File: config.mk
export PLATFORM = ihp-sg13g2
export DESIGN_NAME = rv32_decode_exec_flat
export DESIGN_NICKNAME = d
export VERILOG_FILES = /design/src/rtl/rv32_decode_exec_if.sv /design/src/rtl/rv32_decode_exec.sv /design/src/flat_wrapper.sv
export SDC_FILE = /design/constraint.sdc
export NUM_CORES = 1
export LEC_CHECK = 0
export BUFFER_PORTS_ARGS = -buffer_cell sg13g2_buf_2
export CAP_MARGIN = 0
export CORE_MARGIN = 20
export CORE_UTILIZATION = 61
export CTS_BUF_LIST = sg13g2_buf_4
export DETAILED_ROUTE_END_ITERATION = 10
export PLACE_DENSITY = 0.88
export SLEW_MARGIN = 20
export SYNTH_ARGS = -nofsm -noshare
export SYNTH_HDL_FRONTEND = slang
export SYNTH_SLANG_ARGS = --single-unit
File: constraint.sdc
create_clock -name clk -period 4 [get_ports clk]
set_input_delay 0.4 -clock clk [delete_from_list [all_inputs] [get_ports clk]]
set_output_delay 0.4 -clock clk [all_outputs]
set_load 0.02 [all_outputs]
File: src/rtl/rv32_decode_exec_if.sv
// Decode/execute slice bus: instruction and operands in,
// decode fields, controls and EX/MEM registered bundle out.
interface rv32_decode_exec_if;
  logic [31:0] instr;
  logic [31:0] rs1_data;
  logic [31:0] rs2_data;
  logic [4:0]  rs1;
  logic [4:0]  rs2;
  logic [4:0]  rd;
  logic [6:0]  op;
  logic [2:0]  func;
  logic [6:0]  op_2;
  logic [11:0] imm;
  logic [31:0] ext_imm;
  logic        lw_en;
  logic        sw_en;
  logic        wr_en;
  logic        sub_en;
  logic        offset_en;
  logic        mux_sel;
  logic [31:0] alu_result_q;
  logic [31:0] store_data_q;
  logic [4:0]  rd_q;
  logic        wr_en_q;
  logic        lw_en_q;
  logic        sw_en_q;

  modport master (
    output instr, rs1_data, rs2_data,
    input  rs1, rs2, rd, op, func, op_2,
    input  imm, ext_imm,
    input  lw_en, sw_en, wr_en,
    input  sub_en, offset_en, mux_sel,
    input  alu_result_q, store_data_q,
    input  rd_q, wr_en_q, lw_en_q, sw_en_q
  );

  modport slave (
    input  instr, rs1_data, rs2_data,
    output rs1, rs2, rd, op, func, op_2,
    output imm, ext_imm,
    output lw_en, sw_en, wr_en,
    output sub_en, offset_en, mux_sel,
    output alu_result_q, store_data_q,
    output rd_q, wr_en_q, lw_en_q, sw_en_q
  );
endinterface

File: src/rtl/rv32_decode_exec.sv
// RV32I decode, control and ALU slice.
// Only state is the EX/MEM register bundle.
module rv32_decode_exec (
  input logic               clk,
  input logic               rst,
  rv32_decode_exec_if.slave bus
);

  localparam logic [6:0] OP_R  = 7'b0110011;
  localparam logic [6:0] OP_I  = 7'b0010011;
  localparam logic [6:0] OP_LW = 7'b0000011;
  localparam logic [6:0] OP_SW = 7'b0100011;
  localparam logic [6:0] OP_B  = 7'b1100011;

  logic [31:0] ins;
  logic [6:0]  op;
  logic [2:0]  func;
  logic [6:0]  op_2;
  logic [4:0]  rd;
  logic        is_r, is_i, is_lw, is_sw, is_b;
  logic [11:0] imm;
  logic [31:0] ext_imm;
  logic        wr_raw, sub_en, mux_sel;
  logic        wr_en;
  logic [31:0] a, b;
  logic [31:0] alu_result;

  assign ins  = bus.instr;
  assign op   = ins[6:0];
  assign func = ins[14:12];
  assign op_2 = ins[31:25];
  assign rd   = ins[11:7];

  assign is_r  = (op == OP_R);
  assign is_i  = (op == OP_I);
  assign is_lw = (op == OP_LW);
  assign is_sw = (op == OP_SW);
  assign is_b  = (op == OP_B);

  // Immediate selection by instruction format
  always_comb begin
    imm = '0;
    unique case (1'b1)
      is_i, is_lw: imm = ins[31:20];
      is_sw: imm = {ins[31:25], ins[11:7]};
      is_b: imm = {ins[31], ins[7],
                   ins[30:25], ins[11:8]};
      default: ;
    endcase
  end

  assign ext_imm = {{20{imm[11]}}, imm};

  assign wr_raw  = is_r | is_i | is_lw;
  assign wr_en   = wr_raw & (rd != 5'd0);
  assign sub_en  = is_r & (func == 3'b000)
                 & op_2[5];
  assign mux_sel = is_i | is_lw | is_sw;

  assign a = bus.rs1_data;
  assign b = mux_sel ? ext_imm : bus.rs2_data;

  // ALU: arithmetic/logic for R/I, address for LW/SW
  always_comb begin
    alu_result = '0;
    unique case (1'b1)
      is_r, is_i: begin
        unique case (func)
          3'b000: alu_result = sub_en ? a - b
                                      : a + b;
          3'b001: alu_result = a << b[4:0];
          3'b010: alu_result =
            {31'd0, $signed(a) < $signed(b)};
          3'b011: alu_result = {31'd0, a < b};
          3'b100: alu_result = a ^ b;
          3'b101: alu_result = op_2[5]
            ? 32'($signed(a) >>> b[4:0])
            : a >> b[4:0];
          3'b110: alu_result = a | b;
          3'b111: alu_result = a & b;
          default: ;
        endcase
      end
      is_lw, is_sw: alu_result = a + ext_imm;
      default: ;
    endcase
  end

  assign bus.rs1       = ins[19:15];
  assign bus.rs2       = ins[24:20];
  assign bus.rd        = rd;
  assign bus.op        = op;
  assign bus.func      = func;
  assign bus.op_2      = op_2;
  assign bus.imm       = imm;
  assign bus.ext_imm   = ext_imm;
  assign bus.lw_en     = is_lw;
  assign bus.sw_en     = is_sw;
  assign bus.wr_en     = wr_en;
  assign bus.sub_en    = sub_en;
  assign bus.offset_en = is_b;
  assign bus.mux_sel   = mux_sel;

  // EX/MEM register; reset drops in-flight result
  always_ff @(posedge clk) begin
    if (rst) begin
      bus.alu_result_q <= '0;
      bus.store_data_q <= '0;
      bus.rd_q         <= '0;
      bus.wr_en_q      <= 1'b0;
      bus.lw_en_q      <= 1'b0;
      bus.sw_en_q      <= 1'b0;
    end else begin
      bus.alu_result_q <= alu_result;
      bus.store_data_q <= bus.rs2_data;
      bus.rd_q         <= rd;
      bus.wr_en_q      <= wr_en;
      bus.lw_en_q      <= is_lw;
      bus.sw_en_q      <= is_sw;
    end
  end

endmodule

File: src/flat_wrapper.sv
// flat-port wrapper written by rule: the top's interface ports become plain ports
module rv32_decode_exec_flat 
  (clk, rst, bus_instr, bus_rs1_data, bus_rs2_data, bus_rs1, bus_rs2, bus_rd, bus_op, bus_func, bus_op_2, bus_imm, bus_ext_imm, bus_lw_en, bus_sw_en, bus_wr_en, bus_sub_en, bus_offset_en, bus_mux_sel, bus_alu_result_q, bus_store_data_q, bus_rd_q, bus_wr_en_q, bus_lw_en_q, bus_sw_en_q);
  rv32_decode_exec_if bus_i ();
  input logic clk;
  input logic rst;
  input wire logic [$bits(bus_i.instr)-1:0] bus_instr;
  input wire logic [$bits(bus_i.rs1_data)-1:0] bus_rs1_data;
  input wire logic [$bits(bus_i.rs2_data)-1:0] bus_rs2_data;
  output wire logic [$bits(bus_i.rs1)-1:0] bus_rs1;
  output wire logic [$bits(bus_i.rs2)-1:0] bus_rs2;
  output wire logic [$bits(bus_i.rd)-1:0] bus_rd;
  output wire logic [$bits(bus_i.op)-1:0] bus_op;
  output wire logic [$bits(bus_i.func)-1:0] bus_func;
  output wire logic [$bits(bus_i.op_2)-1:0] bus_op_2;
  output wire logic [$bits(bus_i.imm)-1:0] bus_imm;
  output wire logic [$bits(bus_i.ext_imm)-1:0] bus_ext_imm;
  output wire logic [$bits(bus_i.lw_en)-1:0] bus_lw_en;
  output wire logic [$bits(bus_i.sw_en)-1:0] bus_sw_en;
  output wire logic [$bits(bus_i.wr_en)-1:0] bus_wr_en;
  output wire logic [$bits(bus_i.sub_en)-1:0] bus_sub_en;
  output wire logic [$bits(bus_i.offset_en)-1:0] bus_offset_en;
  output wire logic [$bits(bus_i.mux_sel)-1:0] bus_mux_sel;
  output wire logic [$bits(bus_i.alu_result_q)-1:0] bus_alu_result_q;
  output wire logic [$bits(bus_i.store_data_q)-1:0] bus_store_data_q;
  output wire logic [$bits(bus_i.rd_q)-1:0] bus_rd_q;
  output wire logic [$bits(bus_i.wr_en_q)-1:0] bus_wr_en_q;
  output wire logic [$bits(bus_i.lw_en_q)-1:0] bus_lw_en_q;
  output wire logic [$bits(bus_i.sw_en_q)-1:0] bus_sw_en_q;
  assign bus_i.instr = bus_instr;
  assign bus_i.rs1_data = bus_rs1_data;
  assign bus_i.rs2_data = bus_rs2_data;
  assign bus_rs1 = bus_i.rs1;
  assign bus_rs2 = bus_i.rs2;
  assign bus_rd = bus_i.rd;
  assign bus_op = bus_i.op;
  assign bus_func = bus_i.func;
  assign bus_op_2 = bus_i.op_2;
  assign bus_imm = bus_i.imm;
  assign bus_ext_imm = bus_i.ext_imm;
  assign bus_lw_en = bus_i.lw_en;
  assign bus_sw_en = bus_i.sw_en;
  assign bus_wr_en = bus_i.wr_en;
  assign bus_sub_en = bus_i.sub_en;
  assign bus_offset_en = bus_i.offset_en;
  assign bus_mux_sel = bus_i.mux_sel;
  assign bus_alu_result_q = bus_i.alu_result_q;
  assign bus_store_data_q = bus_i.store_data_q;
  assign bus_rd_q = bus_i.rd_q;
  assign bus_wr_en_q = bus_i.wr_en_q;
  assign bus_lw_en_q = bus_i.lw_en_q;
  assign bus_sw_en_q = bus_i.sw_en_q;
  rv32_decode_exec u_core (.clk(clk), .rst(rst), .bus(bus_i));
endmodule
==> results of run 1 <==
-- worst max-delay path, stage by stage --
cell and delay, ps:
buf_2 100, buf_1 130, a21o_1 160, nor4_2 260
buf_1 220, buf_1 220, buf_1 200, a21oi_1 140
a21oi_1 130, a221oi_1 100, a21oi_1 130, nand4_1 120
a21o_2 180, a221oi_1 340, or3_1 180, a21o_2 160
nand3_1 120, a21o_1 170, a221oi_1 200, and4_1 190
nor3_2 40
-- final timing paths --
check  cells past startpoint  slack, ps                          end
min                        2        260  u_core.bus.store_data_q[27]
max                       21        300  u_core.bus.alu_result_q[30]
-- metrics by stage --
stage,cell area [um^2],util [%],hold WS [ps]
2_1_floorplan,23700,-,490
3_3_place_gp,24800,67.4,562
3_5_place_dp,24800,67.4,564
4_1_cts,25100,68.2,225
5_1_grt,25100,68.2,194
6_report,25100,68.2,256
-- metal layers --
layer   part of all wire [%]  vias to the layer above
Metal5                   1.8                        -
Metal4                    14                      126
Metal3                    45                     1660
Metal2                    39                     7452
Metal1                     -                     7672
-- cell usage after synthesis (2+ instances only) --
library cell,number
mux2_1,76
a21o_2,2
a21oi_1,193
inv_1,62
nand4_1,21
o21ai_1,264
dfrbpq_1,72
nor4_1,20
and3_1,6
xnor2_1,81
nor4_2,5
mux4_1,8
nor2_1,220
nand3b_1,7
nand2_1,227
buf_4,8
nor2b_1,47
and4_1,8
a21o_1,51
or2_1,23
xor2_1,11
and2_1,39
a221oi_1,62
buf_1,290
buf_2,27
a22oi_1,71
buf_8,8
or4_1,7
nand2b_1,34
a21oi_2,7
nand3_1,79
or3_1,13
nor3_1,62
nor3_2,2
-- area by class of cell --
type,count,share of cell area [%]
Tie cell,72,2.09
Sequential cell,72,14.1
Multi-Input combinational cell,1649,66.3
Clock inverter,8,0.174
Timing Repair Buffer,455,15.0
Inverter,63,1.42
Clock buffer,17,0.985
-- state kept, by name (all words and copies together), names as in the netlist --
signal,cells
u_core.bus.rd_q,5
u_core.bus.store_data_q,32
u_core.bus.lw_en_q,1
u_core.bus.sw_en_q,1
u_core.bus.alu_result_q,32
u_core.bus.wr_en_q,1
-- report_power, final --
group / internal (mW) / total (mW) / switching [mW]
combinational: 0.355 / 1.00 / 0.646
clock: 0.161 / 0.366 / 0.205
sequential: 0.990 / 0.993 / 0.00313
-- logic make-up (layout without fill, tap and decap cells) --
kind of cell,Yosys count,in the layout,synth area share [%]
xor gates and xnor gates,92,92,5.76
buffers and inverters,397,543,13.2
and+or+nand+nor,823,823,30.1
DFF,72,72,15.2
AOI/OAI and AO/OA,650,650,28.4
other,1,72,0.0313
muxes,84,84,7.26
==> impl_metrics.py, run 1 <==
metrics = {
    "hold_path": {
        "hp-start": "bus_rs2_data[27]",
        "hold_class": "input port to flop",
    },
    "global_route": {
        "grt.overflow.total": 0,
        "globalRoute.busiestLayer": "Metal2",
        "grt_antenna_before_repair": 0,
        "grt_pass1_wl_mm": 110,
        "grt_use_metal2_pct": 39.2,
        "grt_pass1_vias": 15300,
        "grt_usage_pct": 17.3,
        "grtUsagemetal3_pct": 28.3,
        "grt_max_degree": 17,
        "grt_util_metal4_pct": 2.43,
    },
    "timing": {
        "setup_ws_ps": 301,
        "fin_crit_sh_pct": 92.5,
        "finalHoldViolCount": 0,
        "rsz0062_at_grt": "no",
        "period_minus_slack_ps": 3700,
        "finalSetupTns_ps": 0,
        "slew_viol_final": 0,
        "tightest_slew_ps": 522,
        "max_freq_mhz": 270,
        "setup_violations": 0,
        "drv_fanout": 1,
        "max_slew_margin_pct": 79.2,
    },
    "critical_path": {
        "arrival_ps": 3900,
        "crit_type": "input port to flop",
        "path_max_fanout": 8,
        "worstSetupStartpointType": "input port",
        "crit_start": "bus_instr[4]",
        "crit_path_end_kind": "flop",
        "required_ps": 4200,
    },
    "logic_synthesis": {
        "yosys_warnings": 1,
        "syn_area_mm2": 0.0232,
        "synth.avg_cell_area_um2": 10.9,
        "synthDistinctLibCells": 40,
        "seq_area_frac_synth_pct": 15.2,
        "synthTopCellsByArea": "dfrbpq_1 (15%), o21ai_1 (10%), buf_1 (9.1%), a21oi_1 (7.5%), nand2_1 (7.1%)",
        "synthFlopType": "dfrbpq_1",
        "synth_top_area_cell": "dfrbpq_1",
        "yosys.area.top_type_share_pct": 15.2,
        "syn_inst": 2119,
        "ys_ff_latch": 72,
    },
    "run_status": {
        "outcome": "finished with violations",
        "violations": "max-fanout violations",
    },
    "cts": {
        "postCtsHoldBufs": 0,
        "cts_setup_buffers": 0,
        "numCtsBuffers": 17,
        "htree_levels": 4,
        "cts.repair.resized": 0,
        "clkSinkCount": 72,
        "root_buffer": "buf_4",
        "clk_pin_slew_ps": 50,
        "cts_buffer_depth": 2,
        "cts_tree": "built",
    },
    "route": {
        "detail-route-antenna-nets": 0,
        "vias_per_cell": 7.24,
        "first_pass_iters": 5,
        "routed-via-count": 16900,
        "routed_wl_mm": 75.1,
        "wl_metal4_mm": 10.2,
        "drc": 0,
        "wl_per_cell_um": 32.1,
        "wl_metal2_mm": 29.5,
        "wl_metal3_mm": 34.0,
        "initialDrtViolationCount": 1831,
    },
    "flow_run": {
        "maxCapViolations": 0,
    },
    "place": {
        "numPlacedInstances": 2311,
        "dp_hpwl_mm": 63.5,
        "portBuffers": 241,
        "dp_slack_ps": 195,
        "place_congestion": 0.599,
    },
    "floorplan": {
        "io_pins": 252,
        "rows": 50,
        "start_util_pct": 63.1,
        "core-area_mm2": 0.0367,
        "floorplan.die_area_mm2": 0.0552,
        "die_w_um": 235,
        "taps": 0,
        "die_h_um": 235,
    },
    "cells_and_area": {
        "layout.cells.non_filler": 2336,
        "multiInputGateArea_mm2": 0.0166,
        "final_common_cell": "o21ai_1",
        "n_fill_cell": 1999,
        "layout.area.seq_mm2": 0.00353,
        "areaGrowthSynthToFinish_pct": 7.99,
        "diodes": 0,
        "final_nets": 2428,
        "drive_gt1_share_pct": 12.1,
        "mostFrequentLayoutCells": "o21ai_1 (264), buf_2 (246), nand2_1 (227)",
    },
    "power": {
        "total_power_mw": 2.36,
        "ir_drop_mv": 2.07,
        "p_leak_nw": 839,
        "powerDensity_mw_per_mm2": 94.2,
    },
}
Power figures use the tool's default switching activity.
==> run 2, diff against run 1 <==
--- a/config.mk
+++ b/config.mk
@@ -6,7 +6,6 @@
 export NUM_CORES = 1
 export LEC_CHECK = 0
 export BUFFER_PORTS_ARGS = -buffer_cell sg13g2_buf_2
-export CAP_MARGIN = 0
 export CORE_MARGIN = 20
 export CORE_UTILIZATION = 61
 export CTS_BUF_LIST = sg13g2_buf_4
==> constraint.sdc (replaced) <==
create_clock -name clk -period 4 [get_ports clk]
set_input_delay 0 -clock clk [delete_from_list [all_inputs] [get_ports clk]]
set_output_delay 0 -clock clk [all_outputs]
set_load 0.02 [all_outputs]
==> run 2 against run 1 <==
The flow still finishes with violations (max-fanout violations). Sequential cell count is the same. Critical path depth up 5. Highest routed layer unchanged. Setup slack got worse by 46 ps. Clock power fell by 2%.
==> impl_metrics.py, run 2 (synthesis gave the netlist of run 1 again) <==
metrics = {
    "critical_path": {
        "required_ps": 4140,
        "worstSetupStartpointType": "input port",
        "crit_path_end_kind": "flop",
        "path_max_fanout": 8,
        "arrival_ps": 3880,
        "crit_type": "input port to flop",
    },
    "timing": {
        "period_minus_slack_ps": 3750,
        "finalSetupTns_ps": 0,
        "setup_violations": 0,
        "finalHoldViolCount": 0,
        "drv_fanout": 1,
        "hold_ws_ps": 0.0175,
        "tightest_slew_ps": 515,
        "max_freq_mhz": 267,
        "fin_crit_sh_pct": 93.6,
        "rsz0062_at_grt": "no",
        "slew_viol_final": 0,
        "max_slew_margin_pct": 79.5,
    },
    "cts": {
        "cts_buffer_depth": 2,
        "clkSinkCount": 72,
        "cts_tree": "built",
        "htree_levels": 4,
        "clk_pin_slew_ps": 50,
        "numCtsBuffers": 17,
        "root_buffer": "buf_4",
    },
    "cells_and_area": {
        "top_regs": "u_core.bus.alu_result_q x32, u_core.bus.store_data_q x32, u_core.bus.rd_q x5",
        "final_nets": 2468,
        "final_core_util_pct": 70.0,
        "mostFrequentLayoutCells": "o21ai_1 (264), buf_2 (248), nand2_1 (227)",
        "final_common_cell": "o21ai_1",
        "drive_gt1_share_pct": 12.0,
        "areaGrowthSynthToFinish_pct": 10.9,
        "diodes": 0,
    },
    "place": {
        "dp_hpwl_mm": 63.2,
        "place_congestion": 0.625,
        "portBuffers": 241,
    },
    "route": {
        "drc": 0,
        "vias_per_cell": 7.28,
        "detail-route-antenna-nets": 0,
        "first_pass_iters": 5,
        "initialDrtViolationCount": 2072,
        "routed-via-count": 17300,
        "wl_per_cell_um": 32.6,
        "routed_wl_mm": 77.5,
    },
    "floorplan": {
        "core-area_mm2": 0.0367,
        "start_util_pct": 63.1,
        "rows": 50,
        "taps": 0,
        "die_w_um": 235,
        "die_h_um": 235,
        "io_pins": 252,
        "floorplan.die_area_mm2": 0.0552,
    },
    "power": {
        "pwr-share-seq_pct": 41.7,
        "total_power_mw": 2.39,
        "clock_power_share_pct": 15.1,
        "power_switching_mw": 0.856,
        "powerDensity_mw_per_mm2": 92.7,
        "p_leak_nw": 822,
        "ir_drop_mv": 2.93,
        "switching_share_pct": 35.9,
        "p_int_mw": 1.53,
        "power_frac_comb_pct": 43.2,
    },
    "run_status": {
        "violations": "max-fanout violations",
        "outcome": "finished with violations",
    },
    "global_route": {
        "grt_max_degree": 17,
        "grt_pass1_wl_mm": 113,
        "grt_antenna_before_repair": 0,
        "grt.overflow.total": 0,
        "grt_usage_pct": 17.9,
        "grt_pass1_vias": 15400,
    },
    "flow_run": {
        "maxCapViolations": 0,
    },
    "hold_path": {
        "hold_class": "input port to output port",
    },
}
## run 2: cell types whose count changed in the layout (fill, tap and decap cells not counted), sizes merged
cell and change:
buf -3, dlygate4sd3 +43
## run 2: cell type report
cell class	count	area, um^2
flip-flops and latches	72	3530
clock inverters	8	43.5
repair buffers	495	4430
inverters	63	356
tie cells	72	523
clock buffers	17	247
fillers	1913	11000
multi-input cells	1649	16600
## run 2: per-layer routing
metal	vias up	routed length (um)	global-route usage, %
Metal2	7709	31100	41.5
Metal1	7739	-	-
Metal4	133	10400	2.34
Metal3	1708	34300	28.7
Metal5	-	1800	0.623
## run 2: final timing paths
| check | start | to | slack, ps | cells after the start |
|---|---|---|---|---|
| max | bus_instr[4] | u_core.bus.alu_result_q[26] | 250 | 26 |
| min | bus_instr[19] | bus_rs1[4] | 0.02 | 0 |
## run 2: what timing repair did
item	4_1_cts	5_1_grt
gates resized for setup	0	0
hold endpoints to repair	39	0
setup buffers	0	4
hold buffers	43	0
setup endpoints to repair	0	9
## run 2: worst max-delay path: stages
cell and delay [ps]:
dlygate4sd3_1 360, buf_2 130, a21oi_2 150, nand3_1 140
buf_2 150, a22oi_1 310, buf_1 200, buf_1 190
buf_1 180, buf_1 180, buf_1 150, buf_1 160
buf_1 160, nor2_1 70, a21o_1 130, o21ai_1 150
nand2_1 120, o21ai_1 80, nor3_1 60, a21oi_1 80
nand2_1 130, o21ai_1 160, a221oi_1 110, nor2_1 80
a221oi_1 50, o21ai_1 200
## run 2: per-stage QoR
stage | area [um^2] | worst slack, ps | instances
finish | 25700 | 255 | 2376
global placement | 24700 | 361 | 2304
floorplan | 23700 | 1240 | 2190
global route | 25700 | 78.8 | 2376
detailed placement | 24700 | 224 | 2304
CTS | 25700 | 180 | 2372
## run 2: power groups by stage
stage,Clock (mW),Combinational (mW),Sequential [mW]
6_report,0.360,1.03,0.994
4_1_cts,0.363,0.980,0.993
5_1_grt,0.396,1.09,0.994
3_5_place_dp,0,0.950,1.01
2_1_floorplan,0,0.687,1.02
3_3_place_gp,0,0.926,1.01
==> run 3, diff against run 2 <==
==> constraint.sdc (replaced) <==
create_clock -name clk -period 4.3 [get_ports clk]
set_input_delay 0 -clock clk [delete_from_list [all_inputs] [get_ports clk]]
set_output_delay 0 -clock clk [all_outputs]
set_load 0.02 [all_outputs]
==> run 3 against run 2 <==
The flow still finishes with violations (max-fanout violations). Clock power decreased by 5.8%. Routed wire length decreased by 2.8%. Clock-buffer cell count unchanged. Die area unchanged. Global-route usage decreased by 0.56 points. Largest cell class unchanged. Highest routed layer unchanged.
==> impl_metrics.py, run 3 (synthesis gave the netlist of run 1 again) <==
metrics = {
    "critical_path": {
        "path_max_fanout": 8,
        "crit_start": "bus_instr[4]",
        "cp.depth": 23,
        "arrival_ps": 4100,
        "cpPeakStageDelay_ps": 360,
        "worstSetupStartpointType": "input port",
        "critPathTopFamily": "compound AO/OA/AOI/OAI gates",
        "crit_type": "input port to flop",
        "cp_slowest_cell": "dlygate4sd3_1",
        "crit_chain": "dlygate4sd3_1 -> buf_2 -> buf_1 -> a21oi_2 -> nand3_1 -> buf_1 -> buf_1 -> buf_1 -> buf_1 -> a21oi_1 -> xnor2_1 -> nand4_1 -> a21oi_1 -> nand4_1 -> a21o_2 -> a221oi_1 -> or3_1 -> a21o_2 -> nand3_1 -> a21o_1 -> a221oi_1 -> and4_1 -> nor3_2",
        "worstPathBufferInverterCount": 7,
        "required_ps": 4480,
        "cp-endpoint": "u_core.bus.alu_result_q[30]",
        "critPathMostFrequentCell": "buf_1",
        "crit_path_end_kind": "flop",
    },
    "route": {
        "detail-route-antenna-nets": 0,
        "first_pass_iters": 5,
        "wl_per_cell_um": 31.9,
        "routed-via-count": 17200,
        "vias_per_cell": 7.28,
        "routed_wl_mm": 75.4,
        "drc": 0,
        "initialDrtViolationCount": 2045,
    },
    "floorplan": {
        "taps": 0,
        "floorplan.die_area_mm2": 0.0552,
        "core-area_mm2": 0.0367,
        "die_w_um": 235,
        "start_util_pct": 63.1,
        "io_pins": 252,
        "die_h_um": 235,
        "rows": 50,
    },
    "cts": {
        "cts_setup_buffers": 0,
        "numCtsBuffers": 17,
        "root_buffer": "buf_4",
        "cts.repair.resized": 0,
        "clkSinkCount": 72,
        "clk_pin_slew_ps": 50,
        "htree_levels": 4,
        "cts_tree": "built",
        "postCtsHoldBufs": 42,
        "cts_buffer_depth": 2,
    },
    "timing": {
        "finalSetupTns_ps": 0,
        "tightest_slew_ps": 524,
        "slew_viol_final": 0,
        "max_freq_mhz": 255,
        "fin_crit_sh_pct": 91.1,
        "drv_fanout": 1,
        "period_minus_slack_ps": 3920,
        "max_slew_margin_pct": 79.1,
        "rsz0062_at_grt": "no",
        "finalHoldViolCount": 0,
        "setup_violations": 0,
    },
    "global_route": {
        "grtUsagemetal3_pct": 28.3,
        "globalRoute.busiestLayer": "Metal2",
        "grt_use_metal2_pct": 40.1,
        "grt_pass1_wl_mm": 110,
        "grt.overflow.total": 0,
        "grt_usage_pct": 17.4,
        "grt_max_degree": 17,
        "grt_pass1_vias": 15300,
        "grt_antenna_before_repair": 0,
        "grt_util_metal4_pct": 2.06,
    },
    "cells_and_area": {
        "n_fill_cell": 1942,
        "drive_gt1_share_pct": 11.8,
        "final_nets": 2456,
        "final_core_util_pct": 69.8,
        "mostFrequentLayoutCells": "o21ai_1 (264), buf_2 (242), nand2_1 (227)",
        "areaGrowthSynthToFinish_pct": 10.5,
        "top_regs": "u_core.bus.alu_result_q x32, u_core.bus.store_data_q x32, u_core.bus.rd_q x5",
        "diodes": 0,
        "final_common_cell": "o21ai_1",
    },
    "place": {
        "portBuffers": 241,
        "place_congestion": 0.653,
        "dp_hpwl_mm": 62.0,
    },
    "power": {
        "pwr-share-seq_pct": 41.7,
        "clock_power_share_pct": 15.3,
        "p_leak_nw": 821,
        "ir_drop_mv": 2.03,
        "power_frac_comb_pct": 43.0,
        "power_switching_mw": 0.798,
        "powerDensity_mw_per_mm2": 86.6,
        "p_int_mw": 1.42,
        "switching_share_pct": 36.0,
    },
    "flow_run": {
        "maxCapViolations": 0,
    },
    "hold_path": {
        "hold_class": "input port to output port",
    },
    "run_status": {
        "outcome": "finished with violations",
        "violations": "max-fanout violations",
    },
}
run 3: power groups by stage:
stage	Combinational, mW	Sequential (mW)	Clock, mW
4_1_cts	0.910	0.924	0.342
6_report	0.955	0.925	0.339
3_3_place_gp	0.858	0.936	0
5_1_grt	1.01	0.924	0.374
3_5_place_dp	0.882	0.936	0
2_1_floorplan	0.640	0.947	0
run 3: final cells by class:
type                    count  area, um^2  area share (%)
clock buffers              17         247           0.963
clock inverters             8        43.5           0.170
inverters                  63         356            1.39
multi-input cells        1649       16600            64.8
flip-flops and latches     72        3530            13.8
tie cells                  72         523            2.04
repair buffers            483        4330            16.9
run 3: worst min-delay path by stage:
stage / from / endpoint / slack, ps / cells past startpoint
6_report: bus_instr[19] / bus_rs1[4] / 0.02 / 0
3_5_place_dp: bus_instr[16] / bus_rs1[1] / 0.08 / 0
3_3_place_gp: bus_instr[16] / bus_rs1[1] / 0.08 / 0
5_1_grt: bus_instr[16] / bus_rs1[1] / 0.1 / 0
4_1_cts: bus_instr[16] / bus_rs1[1] / 0.08 / 0
2_1_floorplan: bus_instr[8] / u_core.bus.rd_q[1] / 90 / 1
run 3: stage by stage:
step                std cells  total power, mW  cell area [um^2]  hold slack, ps  setup WS, ps
floorplan                2190             1.59             23700            90.1          1540
global placement         2297             1.79             24700          0.0799           809
detailed placement       2297             1.82             24700          0.0799           611
CTS                      2364             2.18             25600          0.0799           565
global route             2364             2.31             25600           0.130           170
finish                   2364             2.22             25600          0.0175           384
run 3: layer usage:
| metal | share of wire (%) | vias up | routed length [um] |
|---|---|---|---|
| Metal1 | - | 7732 | - |
| Metal4 | 13 | 148 | 9690 |
| Metal2 | 40 | 7701 | 30300 |
| Metal3 | 45 | 1632 | 34100 |
| Metal5 | 1.8 | - | 1380 |
